<file path="src/rtl/rv32i_pkg.sv">
// Shared widths and requester identifiers for the register-bank write-back path.
package rv32i_pkg;

    localparam int XLEN   = 32;
    localparam int NREG   = 16;
    localparam int REG_AW = 4;

    typedef enum logic {
        REQ_ALU = 1'b0,
        REQ_LSU = 1'b1
    } req_e;

endpackage

</file>
<file path="src/rtl/rv32i_rr_arb2.sv">
// Two-way round-robin arbiter; the pointer records the last requester that transferred.
module rv32i_rr_arb2
    import rv32i_pkg::*;
(
    input  logic       clk,
    input  logic       rst,
    input  logic [1:0] req,
    input  logic       adv,
    output logic [1:0] gnt
);

    req_e last;

    always_comb begin
        gnt          = '0;
        gnt[REQ_ALU] = req[REQ_ALU] && (!req[REQ_LSU] || (last == REQ_LSU));
        gnt[REQ_LSU] = req[REQ_LSU] && (!req[REQ_ALU] || (last == REQ_ALU));
    end

    // Pointer moves only on an actual transfer; reset favours the ALU on the first tie.
    always_ff @(posedge clk) begin
        if (rst) begin
            last <= REQ_LSU;
        end else if (adv) begin
            last <= gnt[REQ_LSU] ? REQ_LSU : REQ_ALU;
        end
    end

endmodule

</file>
<file path="src/rtl/rv32i_wb_sched.sv">
// Write-back scheduler: arbitrates the bank write port between ALU and LSU and keeps
// a per-register busy scoreboard that stalls issue on RAW/WAW hazards.
module rv32i_wb_sched
    import rv32i_pkg::*;
#(
    parameter int XLEN = rv32i_pkg::XLEN,
    parameter int NREG = rv32i_pkg::NREG
) (
    input  logic              clk_i,
    input  logic              rst_i,
    input  logic              is_upper_i,
    input  logic              iss_valid_i,
    input  logic [REG_AW-1:0] iss_rs1_i,
    input  logic [REG_AW-1:0] iss_rs2_i,
    input  logic [REG_AW-1:0] iss_rd_i,
    input  logic              iss_wr_i,
    output logic              iss_stall_o,
    input  logic              alu_valid_i,
    input  logic [REG_AW-1:0] alu_rd_i,
    input  logic [XLEN-1:0]   alu_data_i,
    output logic              alu_ready_o,
    input  logic              lsu_valid_i,
    input  logic [REG_AW-1:0] lsu_rd_i,
    input  logic [XLEN-1:0]   lsu_data_i,
    output logic              lsu_ready_o,
    output logic              rf_we_o,
    output logic [REG_AW-1:0] rf_rd_o,
    output logic [XLEN-1:0]   rf_din_o,
    output logic [NREG-1:0]   busy_o,
    output logic              err_o
);

    logic [NREG-1:0]   busy;
    logic [NREG-1:0]   set_mask;
    logic [NREG-1:0]   clr_mask;
    logic              err;
    logic              rf_we;
    logic [REG_AW-1:0] rf_rd;
    logic [XLEN-1:0]   rf_din;
    logic [1:0]        req;
    logic [1:0]        gnt;
    logic              xfer;
    logic [REG_AW-1:0] wb_rd;
    logic [XLEN-1:0]   wb_data;

    function automatic logic is_zero(input logic upper, input logic [REG_AW-1:0] r);
        return !upper && (r == '0);
    endfunction

    function automatic logic busy_at(input logic [NREG-1:0] b, input logic upper,
                                     input logic [REG_AW-1:0] r);
        return b[r] && !is_zero(upper, r);
    endfunction

    assign iss_stall_o = iss_valid_i &&
                         (busy_at(busy, is_upper_i, iss_rs1_i) ||
                          busy_at(busy, is_upper_i, iss_rs2_i) ||
                          (iss_wr_i && busy_at(busy, is_upper_i, iss_rd_i)));

    assign req = {lsu_valid_i, alu_valid_i};

    rv32i_rr_arb2 u_arb (
        .clk (clk_i),
        .rst (rst_i),
        .req (req),
        .adv (xfer),
        .gnt (gnt)
    );

    assign alu_ready_o = gnt[REQ_ALU];
    assign lsu_ready_o = gnt[REQ_LSU];
    assign xfer        = |(req & gnt);
    assign wb_rd       = gnt[REQ_LSU] ? lsu_rd_i   : alu_rd_i;
    assign wb_data     = gnt[REQ_LSU] ? lsu_data_i : alu_data_i;

    // Set from an accepted issue, clear from the write currently presented to the bank.
    always_comb begin
        set_mask = '0;
        clr_mask = '0;
        if (iss_valid_i && !iss_stall_o && iss_wr_i && !is_zero(is_upper_i, iss_rd_i)) begin
            set_mask[iss_rd_i] = 1'b1;
        end
        if (rf_we) begin
            clr_mask[rf_rd] = 1'b1;
        end
    end

    always_ff @(posedge clk_i) begin
        if (rst_i) begin
            busy   <= '0;
            err    <= 1'b0;
            rf_we  <= 1'b0;
            rf_rd  <= '0;
            rf_din <= '0;
        end else begin
            busy  <= (busy & ~clr_mask) | set_mask;
            if (rf_we && !busy[rf_rd]) begin
                err <= 1'b1;
            end
            rf_we <= xfer && !is_zero(is_upper_i, wb_rd);
            if (xfer) begin
                rf_rd  <= wb_rd;
                rf_din <= wb_data;
            end
        end
    end

    assign busy_o   = busy;
    assign err_o    = err;
    assign rf_we_o  = rf_we;
    assign rf_rd_o  = rf_rd;
    assign rf_din_o = rf_din;

endmodule
</file>
<file path="config.mk">
export PLATFORM = ihp-sg13g2
export DESIGN_NAME = rv32i_wb_sched
export DESIGN_NICKNAME = d
export VERILOG_FILES = /design/src/rtl/rv32i_pkg.sv /design/src/rtl/rv32i_rr_arb2.sv /design/src/rtl/rv32i_wb_sched.sv
export SDC_FILE = /design/constraint.sdc
export NUM_CORES = 1
export LEC_CHECK = 0
export ABC_CLOCK_PERIOD_IN_PS = 2900
export BUFFER_PORTS_ARGS = -buffer_cell sg13g2_buf_2
export CAP_MARGIN = 20
export CORE_ASPECT_RATIO = 0.7
export CORE_MARGIN = 22
export CORE_UTILIZATION = 25
export CTS_CLUSTER_SIZE = 7
export DETAILED_ROUTE_END_ITERATION = 10
export PLACE_DENSITY_LB_ADDON = 0.05
export SETUP_SLACK_MARGIN = 0.02
export SKIP_LAST_GASP = 1
export SLEW_MARGIN = 5
export SYNTH_ARGS = -nofsm -noshare
export SYNTH_HDL_FRONTEND = slang
export SYNTH_HIERARCHICAL = 1
export SYNTH_SLANG_ARGS = --single-unit
export TNS_END_PERCENT = 5
</file>
<file path="constraint.sdc">
create_clock -name clk_i -period 2.9 [get_ports clk_i]
set_clock_uncertainty 0.05 [all_clocks]
set_input_delay 0.145 -clock clk_i [delete_from_list [all_inputs] [get_ports clk_i]]
set_output_delay 0.145 -clock clk_i [all_outputs]
set_load 0.02 [all_outputs]
</file>
== After elaboration in Yosys (flattened, before gate mapping) ==
Index checks and enable logic that the tools add are counted.

* Flip-flop bits (word level): 55
* Latch bits: 0
* Memory bits (writable): 0
* Bits in read-only memories: 0
* Input port bits: 91
* Output and inout bits: 57
* Logic and storage cells: 70
* Memories: 0

* $add $sub $neg: 0
* Multiply operators: 0
* Divide/modulo/power cells: 0
* Order comparisons: 6
* Equality and inequality tests: 0
* Shift operators: 0
* Mux-type cells: 17
* Bitwise gates (word level): 5
* Reduce and logical (&&, ||, !) cells: 36

{| class="wikitable"
|+ Operator list
! cell !! count
|-
| two-way mux 16 bit || 2
|-
| two-way mux 32 bit || 1
|-
| less-than comparator 4 x 5 -> 1 bit (second input constant) || 4
|-
| logical AND 1 bit || 18
|-
| AND 16 bit || 1
|-
| binary-select mux 1 bit (select 4 bit) || 4
|-
| zero test 4 bit || 4
|-
| inverter 16 bit || 1
|-
| bitwise OR 16 bit || 1
|-
| zero test 1 bit || 9
|-
| demux 1 bit (select 4 bit) || 2
|-
| greater-or-equal comparator 4 x 1 -> 1 bit (second input constant) || 2
|-
| two-way mux 1 bit || 7
|-
| logical OR 1 bit || 4
|-
| two-way mux 4 bit || 1
|-
| AND 2 bit || 1
|-
| OR reduction 2 bit || 1
|-
| inverter 1 bit || 1
|}

== Longest topological paths before layout ==
Gate-level depths: netlist of the first run.

* Depth in word-level cells: 13
* Mapped depth: 11
* Depth with buffers taken out: 7

== By module ==
The synthesis of the first run kept the hierarchy.

{| class="wikitable"
|+ By module, submodules not included
! module !! instances !! cells an instance !! area an instance (µm²)
|-
| rv32i_wb_sched || 1 || 401 || 6,335.7
|-
| rv32i_rr_arb2 || 1 || 10 || 132.5
|}

== Least setup slack after synthesis of the first run ==
OpenSTA, ideal clock, no wires.

* Path type: register -> register
* Start point: reg rf_rd[0] (netlist: rf_rd_o[0])
* End point: reg err (netlist: err_o)
* Library setup time: 0.122 ns
* Arrival time: 1.036 ns
* Setup slack: 1.692 ns
* Cell stages (with the launch flop): 7
* Clock period less this slack: 1.208 ns
* Cell sequence: dfrbpq_1 buf_1 mux4_1 mux4_1 inv_1 a21oi_1 nor2_1

* Word-level cells in the longest chain between the ends: 4

{| class="wikitable"
|+ Ends and longest elaborated chain
! item !! line !! source
|-
| from (decl) || rv32i_wb_sched.sv:38 || <nowiki>logic [REG_AW-1:0] rf_rd;</nowiki>
|-
| from (signal assigned) || rv32i_wb_sched.sv:102 || <nowiki>rf_rd <= wb_rd;</nowiki>
|-
| binary-select mux 1 bit (select 4 bit) || rv32i_wb_sched.sv:97 || <nowiki>if (rf_we && !busy[rf_rd]) begin</nowiki>
|-
| two-way mux 1 bit (not written as such) || rv32i_wb_sched.sv:97 ||
|-
| zero test 1 bit || rv32i_wb_sched.sv:97 ||
|-
| logical AND 1 bit || rv32i_wb_sched.sv:97 ||
|-
| to (signal assigned) || rv32i_wb_sched.sv:91 || <nowiki>err <= 1'b0;</nowiki>
|-
| to (signal assigned) || rv32i_wb_sched.sv:98 || <nowiki>err <= 1'b1;</nowiki>
|-
| to (decl) || rv32i_wb_sched.sv:36 || <nowiki>logic err;</nowiki>
|}

No other way between the ends. The select of a mux whose other input is x is not followed.
A chain may end at the register's enable or synchronous reset.

== Worst setup path after layout of the first run ==
* Start point: reg busy[8] (netlist: busy_o[8])
* End point: reg busy[8] (netlist: busy_o[8])

* Word-level cells in the longest chain between the ends: 12

{| class="wikitable"
|+ Ends and longest elaborated chain
! item !! line !! source
|-
| from (decl) || rv32i_wb_sched.sv:33 || <nowiki>logic [NREG-1:0] busy;</nowiki>
|-
| from (signal assigned) || rv32i_wb_sched.sv:96 || <nowiki>busy <= (busy & ~clr_mask) | set_mask;</nowiki>
|-
| binary-select mux 1 bit (select 4 bit) || rv32i_wb_sched.sv:52 || <nowiki>return b[r] && !is_zero(upper, r);</nowiki>
|-
| two-way mux 1 bit (not written as such) || rv32i_wb_sched.sv:52 ||
|-
| logical AND 1 bit || rv32i_wb_sched.sv:52 ||
|-
| logical OR 1 bit / logical AND 1 bit (equally long branches) || rv32i_wb_sched.sv:56, rv32i_wb_sched.sv:58 ||
|-
| logical OR 1 bit || rv32i_wb_sched.sv:57 || <nowiki>busy_at(busy, is_upper_i, iss_rs2_i) ||</nowiki>
|-
| logical AND 1 bit || rv32i_wb_sched.sv:55 || <nowiki>assign iss_stall_o = iss_valid_i &&</nowiki>
|-
| zero test 1 bit || rv32i_wb_sched.sv:80 || <nowiki>if (iss_valid_i && !iss_stall_o && iss_wr_i && !is_zero(is_upper_i, iss_rd_i)) begin</nowiki>
|-
| logical AND 1 bit (3 in a row) || rv32i_wb_sched.sv:80 ||
|-
| two-way mux 16 bit || rv32i_wb_sched.sv:80 ||
|-
| bitwise OR 16 bit * || rv32i_wb_sched.sv:96 ||
|}

Mark *: on every way between the ends. The rest lies on a longest branch, timed or not. The select of a mux whose other input is x is not followed.

==> impl_metrics.env, run 1 <==
export IMPL_status="finished, final reports clean"
export IMPL_synth_most_common_cell="a21oi_1"
export IMPL_setup_tns_ps=0
export IMPL_insertion_delay_ps=180
export IMPL_crit_chain="mux4_1 -> mux2_1 -> a22oi_1 -> nand3_1 -> buf_1 -> buf_1 -> o21ai_1"
export IMPL_synth_seq_cells=55
export IMPL_worst_pin_slew_ps=292
export IMPL_holdPathStages=3
export IMPL_hp_start="lsu_valid_i"
export IMPL_drtAntennaViolNets=0
export IMPL_nWellTaps=0
export IMPL_ios=148
export IMPL_postCtsResizedCells=0
export IMPL_setup_ws_ps=1280
export IMPL_clockBufferDepth=2
export IMPL_wirelength_metal2_mm=9.52
export IMPL_grt_first_pass_wirelength_mm=28.2
export IMPL_slowest_stage="dfrbpq_1"
export IMPL_cts_root_buf="buf_8"
export IMPL_routedWlPerCell_um=30.5
export IMPL_syn_cell_area_mm2=0.00647
export IMPL_num_vias=3448
export IMPL_route_metal4_wl_um=23
export IMPL_final_max_slew_viol_count=0
export IMPL_clock_sinks=55
export IMPL_fin_util_pct=32.5
export IMPL_vdd_drop_max_uv=1530
export IMPL_setup_violations=0
export IMPL_synth_seq_area_share_pct=41.7
export IMPL_timing_hold_ws_ps=114
export IMPL_dr_pass1_iters=4
export IMPL_routed_via_density=5.53
export IMPL_grt_max_degree=9
export IMPL_hp_class="in2reg"
export IMPL_cts_setup_buffers=0
export IMPL_areaGrowthSynthToFinish_pct=27.7
export IMPL_die_area_mm2=0.0422
export IMPL_core_area_mm2=0.0254
export IMPL_drt_iter0_drc=95
export IMPL_rsz0062_at_grt="false"
export IMPL_critPathLaunchType="register"
export IMPL_wirelength_mm=19.0
export IMPL_p_leak_uw=1.09
export IMPL_min_to="u_arb/last$_SDFFE_PP1P_"
export IMPL_max_freq_mhz=617
export IMPL_dp_slack_ps=1260
export IMPL_fillers=1771
export IMPL_synthCells=411
export IMPL_cp_max_fo=8
export IMPL_switchingPower_uw=357
export IMPL_wl_metal3_mm=9.45
export IMPL_cpMostUsedCell="buf_1"
export IMPL_layout_nets=715
export IMPL_synth_common_cells="74 x a21oi_1, 55 x dfrbpq_1, 43 x nand2b_1"
export IMPL_synthFlopType="dfrbpq_1"
export IMPL_worstPathRequired_ps=2890
export IMPL_reg2reg_slack_ps=1280
export IMPL_seq_power_share_pct=61.0
export IMPL_end_kind="register"
export IMPL_p_comb_share_pct=15.9
export IMPL_rr_worst_depth=7
export IMPL_r2r_start="busy_o[8]$_SDFF_PP0_"
export IMPL_cp_arrival_ps=1620
export IMPL_drc=0
export IMPL_start_util_pct=25.5
export IMPL_synth_top_cell_area_share_pct=41.7
export IMPL_grt_pass1_vias=3873
export IMPL_antenna_found_initial=0
export IMPL_portBuffers=147
export IMPL_post_route_min_period_ps=1620
export IMPL_critPathKind="reg2reg"
export IMPL_synthTopCellsByArea="dfrbpq_1 42%, mux4_1 11%, a21oi_1 10%"
export IMPL_synth_distinct_cells=30
export IMPL_rows=35
export IMPL_finalHoldViolCount=0
export IMPL_cts_tree="done"
export IMPL_postSynthAreaPerCell_um2=15.7
export IMPL_cts_htree_levels=3
export IMPL_die_x_um=236
export IMPL_sw_frac_of_total_pct=19.9
export IMPL_drv_fanout=0
export IMPL_critical_path_max_stage_delay_ps=270
export IMPL_track_usage_pct=6.08
export IMPL_diodes=0
export IMPL_dpl_hpwl_mm=15.9
export IMPL_clk_pin_slew_worst_paths_ps=30
export IMPL_fin_crit_sh_pct=55.9
export IMPL_synth_top_cell_by_area="dfrbpq_1"
export IMPL_grt_ovfl_total=0
export IMPL_max_cap_violations=0
export IMPL_die_h_um=179
export IMPL_power_per_cell_area_mw_per_mm2=218
export IMPL_p_int_uw=1440
export IMPL_finalPower_uw=1800
export IMPL_gp_congestion=0.554
export IMPL_numCtsBuffers=9
export IMPL_final_layout_size_suffix_gt1_share_pct=25.8
export IMPL_clkPwrFrac_pct=23.1
export IMPL_relSlewSlack_pct=88.4
export IMPL_r2r_end="busy_o[8]$_SDFF_PP0_"
export IMPL_cts_hold_buf=0
export IMPL_synth_warnings=4
==> state kept, by name, indices dropped and copies added (netlist names) <==
register    flops
err_o           1
busy_o         16
rf_rd_o         4
rf_din_o       32
u_arb/last      1
rf_we_o         1
==> layout make-up <==
type	count	area [um^2]	area share [%]
timing repair buffer	186	1620	19.6
inverter	5	34.5	0.417
clock inverter	1	5.44	0.0659
clock buffer	9	212	2.57
sequential	55	2690	32.6
tie	55	399	4.83
multi-input combinational	312	3290	39.9
==> worst max-delay path by stage <==
stage                            start               endpoint  cells after the start
3_5_place_dp               iss_rd_i[0]  busy_o[11]$_SDFF_PP0_                      8
2_1_floorplan  rf_rd_o[0]$_SDFFE_PP0P_     err_o$_SDFFE_PP0P_                      6
4_1_cts           busy_o[8]$_SDFF_PP0_   busy_o[8]$_SDFF_PP0_                      7
6_report          busy_o[8]$_SDFF_PP0_   busy_o[8]$_SDFF_PP0_                      7
5_1_grt           busy_o[9]$_SDFF_PP0_   busy_o[4]$_SDFF_PP0_                      7
3_3_place_gp               iss_rd_i[0]   busy_o[7]$_SDFF_PP0_                      8
==> cell families after synthesis <==
family / synth area share [%]
and+or+nand+nor: 23.9
muxes: 11.2
AOI/OAI and AO/OA: 15.9
DFF: 41.7
other: 0.224
buffers and inverters: 7.18
==> cells in the final DEF, fill, tap and decap left out, drive strengths merged <==
cell type | Yosys | final
mux4 | 18 | 18
a21oi | 75 | 75
and2 | 6 | 6
nor2b | 23 | 23
mux2 | 2 | 2
a22oi | 4 | 4
buf | 37 | 195
tiehi | 2 | 55
nand3b | 1 | 1
inv | 5 | 6
or2 | 1 | 1
nand3 | 3 | 3
or4 | 2 | 2
dfrbpq | 55 | 55
o21ai | 33 | 33
nand2 | 40 | 40
nand4 | 17 | 17
nand2b | 43 | 43
nor3 | 2 | 2
nor4 | 1 | 1
nor2 | 41 | 41
==> layer usage <==
layer   global-route usage, %  share of wire [%]  vias up
Metal2                   13.7                 50     1584
Metal4                      0               0.12        0
Metal3                   10.9                 50       10
Metal5                      0                  0        -
Metal1                      -                  -     1854
==> power groups by stage <==
| stage | combinational, uW | sequential (uW) | clock, uW |
|---|---|---|---|
| after floorplan | 161 | 1120 | 0 |
| after global placement | 288 | 1110 | 0 |
| after detailed placement | 286 | 1110 | 0 |
| after CTS | 287 | 1100 | 436 |
| after global routing | 317 | 1100 | 463 |
| final | 285 | 1100 | 416 |
==> metrics by stage <==
step | instance area [um^2] | cells
2_1_floorplan | 6850 | 464
3_3_place_gp | 8040 | 613
3_5_place_dp | 8040 | 613
4_1_cts | 8260 | 623
5_1_grt | 8260 | 623
6_report | 8260 | 623
==> critical path: cells and delay by family, from the launching register on <==
kind,cells,cell delay [ps]
simple gates,1,170
compound gates,2,240
buf+inv,2,410
mux,2,340
flops,1,270
(Power assumes the default switching activity.)
==> inputs of run 2 (changes only) <==
--- a/config.mk
+++ b/config.mk
@@ -5,7 +5,7 @@
 export SDC_FILE = /design/constraint.sdc
 export NUM_CORES = 1
 export LEC_CHECK = 0
-export ABC_CLOCK_PERIOD_IN_PS = 2900
+export ABC_CLOCK_PERIOD_IN_PS = 1700
 export BUFFER_PORTS_ARGS = -buffer_cell sg13g2_buf_2
 export CAP_MARGIN = 20
 export CORE_ASPECT_RATIO = 0.7
==> constraint.sdc (replaced) <==
create_clock -name clk_i -period 1.7 [get_ports clk_i]
set_clock_uncertainty 0.05 [all_clocks]
set_input_delay 0.085 -clock clk_i [delete_from_list [all_inputs] [get_ports clk_i]]
set_output_delay 0.085 -clock clk_i [all_outputs]
set_load 0.02 [all_outputs]
==> run 2 against run 1 <==
Effect of this change:
- hold slack got worse by 68 ps
- global-route usage about the same
- register-to-register slack worse by 1000 ps
- power grew 72%
- count of clock-buffer cells in the layout did not move
==> impl_metrics.env, run 2 (synthesis gave the netlist of run 1 again) <==
export IMPL_status="finished, final reports clean"
export IMPL_final_layout_size_suffix_gt1_share_pct=26.6
export IMPL_critPathBufInv=1
export IMPL_p_comb_share_pct=16.0
export IMPL_numCtsBuffers=9
export IMPL_start_util_pct=25.5
export IMPL_cp_arrival_ps=1360
export IMPL_cts_root_buf="buf_8"
export IMPL_seq_power_share_pct=60.6
export IMPL_diodes=0
export IMPL_grt_max_degree=9
export IMPL_fin_util_pct=32.8
export IMPL_gp_congestion=0.555
export IMPL_fin_crit_sh_pct=87.7
export IMPL_track_usage_pct=6.09
export IMPL_p_int_uw=2470
export IMPL_routedWlPerCell_um=30.2
export IMPL_switchingPower_uw=626
export IMPL_core_area_mm2=0.0254
export IMPL_cts_tree="done"
export IMPL_power_per_cell_area_mw_per_mm2=371
export IMPL_clock_sinks=55
export IMPL_cts_htree_levels=3
export IMPL_post_route_min_period_ps=1490
export IMPL_slowest_stage="dfrbpq_1"
export IMPL_vdd_drop_max_uv=3140
export IMPL_antenna_found_initial=0
export IMPL_largest_reg_flops=32
export IMPL_worstPathRequired_ps=1560
export IMPL_hp_start="lsu_valid_i"
export IMPL_critPathLaunchType="register"
export IMPL_critPathKind="reg2out"
export IMPL_setup_tns_ps=0
export IMPL_portBuffers=147
export IMPL_num_vias=3414
export IMPL_sw_frac_of_total_pct=20.2
export IMPL_dpl_cell_area_mm2=0.00812
export IMPL_cts_setup_buffers=0
export IMPL_cpMostUsedCell="mux4_1"
export IMPL_drt_iter0_drc=102
export IMPL_critPathTopFamily="multiplexers"
export IMPL_dpl_cell_count=619
export IMPL_worst_pin_slew_ps=275
export IMPL_relSlewSlack_pct=89.0
export IMPL_dp_slack_ps=261
export IMPL_wirelength_mm=19.0
export IMPL_max_cap_violations=0
export IMPL_critical_path_max_stage_delay_ps=270
export IMPL_layout_nets=721
export IMPL_grt_first_pass_wirelength_mm=28.1
export IMPL_die_area_mm2=0.0422
export IMPL_nWellTaps=0
export IMPL_setup_violations=0
export IMPL_setup_ws_ps=210
export IMPL_die_h_um=179
export IMPL_crit_chain="mux4_1 -> mux4_1 -> nand2b_1 -> nand4_1 -> and2_1 -> buf_2"
export IMPL_areaGrowthSynthToFinish_pct=29.0
export IMPL_drtAntennaViolNets=0
export IMPL_final_common_cell="buf_2"
export IMPL_max_freq_mhz=671
export IMPL_cts_hold_buf=0
export IMPL_grt_ovfl_total=0
export IMPL_r2r_start="busy_o[7]$_SDFF_PP0_"
export IMPL_ios=148
export IMPL_crit_start="busy_o[7]$_SDFF_PP0_"
export IMPL_rows=35
export IMPL_drc=0
export IMPL_final_max_slew_viol_count=0
export IMPL_insertion_delay_ps=180
export IMPL_clk_pin_slew_worst_paths_ps=30
export IMPL_postCtsResizedCells=0
export IMPL_final_cell_mix="149 x buf_2, 74 x a21oi_1, 55 x dfrbpq_1, 55 x tiehi, 43 x nand2b_1"
export IMPL_clkPwrFrac_pct=23.4
export IMPL_routed_via_density=5.43
export IMPL_finalHoldViolCount=0
export IMPL_dr_pass1_iters=4
export IMPL_dpl_hpwl_mm=16.0
export IMPL_instances_no_fill=629
export IMPL_clockBufferDepth=2
export IMPL_cp_max_fo=6
export IMPL_hp_class="in2reg"
export IMPL_p_leak_uw=1.09
export IMPL_die_x_um=236
export IMPL_final_cell_area_mm2=0.00834
export IMPL_grt_pass1_vias=3844
export IMPL_drv_fanout=0
export IMPL_rsz0062_at_grt="false"
export IMPL_end_kind="primary output"
## run 2: cell count changes in the layout (fill, tap and decap cells not counted)
cell,delta
buf_2,+2
buf_4,+3
buf_8,+1
## run 2: routing by layer
layer	up-vias	wire, um	track usage [%]
Metal1	1867	-	-
Metal2	1532	9770	14.1
Metal3	15	9170	10.7
Metal4	0	72	0
Metal5	-	0	0
## run 2: worst paths after layout
path | endpoint | slack, ps | cells after the start
min reg2reg | err_o$_SDFFE_PP0P_ | 240 | 2
max reg2reg | busy_o[12]$_SDFF_PP0_ | 250 | 6
min | u_arb/last$_SDFFE_PP1P_ | 50 | 3
max | iss_stall_o | 210 | 6
## run 2: power by group through the flow
stage	sequential, uW	clock [uW]	combinational (uW)
floorplan	1910	0	274
global placement	1890	0	501
detailed placement	1890	0	500
CTS	1870	751	502
global route	1880	797	549
finish	1870	725	495
## run 2: layout make-up
| class | count | area, um^2 |
|---|---|---|
| clock buffers | 9 | 212 |
| tie cells | 55 | 399 |
| inverters | 5 | 34.5 |
| fillers | 1761 | 17100 |
| flip-flops and latches | 55 | 2690 |
| repair buffers | 192 | 1700 |
| multi-input cells | 312 | 3290 |
| clock inverters | 1 | 5.44 |
## run 2: worst min-delay path, cell delays in order
cell     delay, ps
buf_2           70
nand3_1         40
nand2_1         40
## run 2: metrics by stage
step | hold slack [ps] | total power, uW
6_report | 46.5 | 3090
5_1_grt | 35.4 | 3220
4_1_cts | 34.7 | 3120
3_5_place_dp | 227 | 2390
3_3_place_gp | 225 | 2390
2_1_floorplan | 132 | 2180
==> inputs of run 3 (changes only) <==
--- a/config.mk
+++ b/config.mk
@@ -5,7 +5,7 @@
 export SDC_FILE = /design/constraint.sdc
 export NUM_CORES = 1
 export LEC_CHECK = 0
-export ABC_CLOCK_PERIOD_IN_PS = 1700
+export ABC_CLOCK_PERIOD_IN_PS = 1600
 export BUFFER_PORTS_ARGS = -buffer_cell sg13g2_buf_2
 export CAP_MARGIN = 20
 export CORE_ASPECT_RATIO = 0.7
@@ -13,7 +13,7 @@
 export CORE_UTILIZATION = 25
 export CTS_CLUSTER_SIZE = 7
 export DETAILED_ROUTE_END_ITERATION = 10
-export PLACE_DENSITY_LB_ADDON = 0.05
+export PLACE_DENSITY = 0.44
 export SETUP_SLACK_MARGIN = 0.02
 export SKIP_LAST_GASP = 1
 export SLEW_MARGIN = 5
==> constraint.sdc (replaced) <==
create_clock -name clk_i -period 1.6 [get_ports clk_i]
set_clock_uncertainty 0.05 [all_clocks]
set_input_delay 0.08 -clock clk_i [delete_from_list [all_inputs] [get_ports clk_i]]
set_output_delay 0.08 -clock clk_i [all_outputs]
set_load 0.02 [all_outputs]
==> run 3 against run 2 <==
Effect of this change:
- setup slack worse by 68 ps
- final area rose by 0.65%
- largest power group unchanged
- critical path type unchanged
- power rose by 6.3%
==> impl_metrics.env, run 3 (synthesis gave the netlist of run 1 again) <==
export IMPL_status="finished, final reports clean"
export IMPL_setup_tns_ps=0
export IMPL_grt_first_pass_wirelength_mm=27.7
export IMPL_route_metal4_wl_um=297
export IMPL_wl_metal3_mm=8.45
export IMPL_worstPathRequired_ps=1470
export IMPL_hp_class="in2reg"
export IMPL_multi_input_area_mm2=0.00329
export IMPL_antenna_found_initial=0
export IMPL_cts_hold_buf=0
export IMPL_insertion_delay_ps=180
export IMPL_num_vias=3535
export IMPL_routedWlPerCell_um=29.2
export IMPL_cp_max_fo=6
export IMPL_grt_pass1_vias=3779
export IMPL_power_per_cell_area_mw_per_mm2=391
export IMPL_cts_setup_buffers=0
export IMPL_critPathKind="reg2out"
export IMPL_instances_no_fill=636
export IMPL_post_route_min_period_ps=1460
export IMPL_numCtsBuffers=9
export IMPL_timing_hold_ws_ps=43.2
export IMPL_final_max_slew_viol_count=0
export IMPL_fin_util_pct=33.1
export IMPL_postCtsResizedCells=0
export IMPL_diodes=0
export IMPL_dpl_hpwl_mm=15.7
export IMPL_grt_max_degree=9
export IMPL_routed_via_density=5.56
export IMPL_die_h_um=179
export IMPL_clk_pin_slew_worst_paths_ps=30
export IMPL_drtAntennaViolNets=0
export IMPL_dpl_cell_count=626
export IMPL_cts_tree="done"
export IMPL_drv_fanout=0
export IMPL_portBuffers=147
export IMPL_dr_pass1_iters=4
export IMPL_clock_sinks=55
export IMPL_start_util_pct=25.5
export IMPL_cts_root_buf="buf_8"
export IMPL_wirelength_metal2_mm=9.85
export IMPL_worst_pin_slew_ps=310
export IMPL_ios=148
export IMPL_critPathLaunchType="register"
export IMPL_final_cell_mix="150 x buf_2, 74 x a21oi_1, 55 x dfrbpq_1, 55 x tiehi, 46 x buf_1"
export IMPL_cp_arrival_ps=1330
export IMPL_end_kind="primary output"
export IMPL_setup_violations=0
export IMPL_p_leak_uw=1.09
export IMPL_finalHoldViolCount=0
export IMPL_track_usage_pct=5.94
export IMPL_cts_htree_levels=3
export IMPL_final_layout_size_suffix_gt1_share_pct=26.3
export IMPL_clockBufferDepth=2
export IMPL_rows=35
export IMPL_finalPower_uw=3290
export IMPL_core_area_mm2=0.0254
export IMPL_fin_crit_sh_pct=91.1
export IMPL_rsz0062_at_grt="false"
export IMPL_drc=0
export IMPL_max_cap_violations=0
export IMPL_layout_nets=728
export IMPL_die_x_um=236
export IMPL_wirelength_mm=18.6
export IMPL_gp_congestion=0.535
export IMPL_final_common_cell="buf_2"
export IMPL_largest_reg_flops=32
export IMPL_relSlewSlack_pct=87.6
export IMPL_fillers=1763
export IMPL_seqCellArea_mm2=0.00269
export IMPL_nWellTaps=0
export IMPL_grt_ovfl_total=0
export IMPL_die_area_mm2=0.0422
export IMPL_drt_iter0_drc=131
export IMPL_vdd_drop_max_uv=13600
export IMPL_areaGrowthSynthToFinish_pct=29.8
export IMPL_max_freq_mhz=686
## run 3: cell type report
| type | instances | area share [%] |
|---|---|---|
| Multi-Input combinational cell | 312 | 39.2 |
| Sequential cell | 55 | 32.1 |
| Timing Repair Buffer | 199 | 20.9 |
| Tie cell | 55 | 4.75 |
| Clock buffer | 9 | 2.53 |
| Inverter | 5 | 0.411 |
| Clock inverter | 1 | 0.0648 |
## run 3: path summary, 6_finish.rpt
kind                                                end                   from  cells past startpoint  slack (ps)
worst min-delay path            u_arb/last$_SDFFE_PP1P_            lsu_valid_i                      3          40
worst min register to register       err_o$_SDFFE_PP0P_     err_o$_SDFFE_PP0P_                      2         240
worst max register to register    busy_o[13]$_SDFF_PP0_  busy_o[15]$_SDFF_PP0_                      6         150
worst max-delay path                        iss_stall_o   busy_o[2]$_SDFF_PP0_                      6         140
## run 3: critical path, stage by stage, from the launching register on
cell,delay [ps]
dfrbpq_1,260
mux4_1,240
mux4_1,230
nand2b_1,100
nand4_1,130
and2_1,100
buf_2,90
## run 3: where the power goes
part	switching, uW	internal [uW]	total, uW
sequential	38.4	1950	1990
combinational	271	256	526
clock	355	417	773
## run 3: per-layer routing
layer	part of all wire, %	global-route usage [%]	vias to the layer above
Metal2	53	14.6	1595
Metal3	45	9.69	57
Metal1	-	-	1883
Metal4	1.6	0	0
Metal5	0	0	-
## run 3: through the flow
step                      cell area, um^2  setup slack (ps)
after global placement               8180               132
final                                8400               142
after CTS                            8400               125
after global routing                 8400              24.6
after detailed placement             8180               156
after floorplan                      6850               392
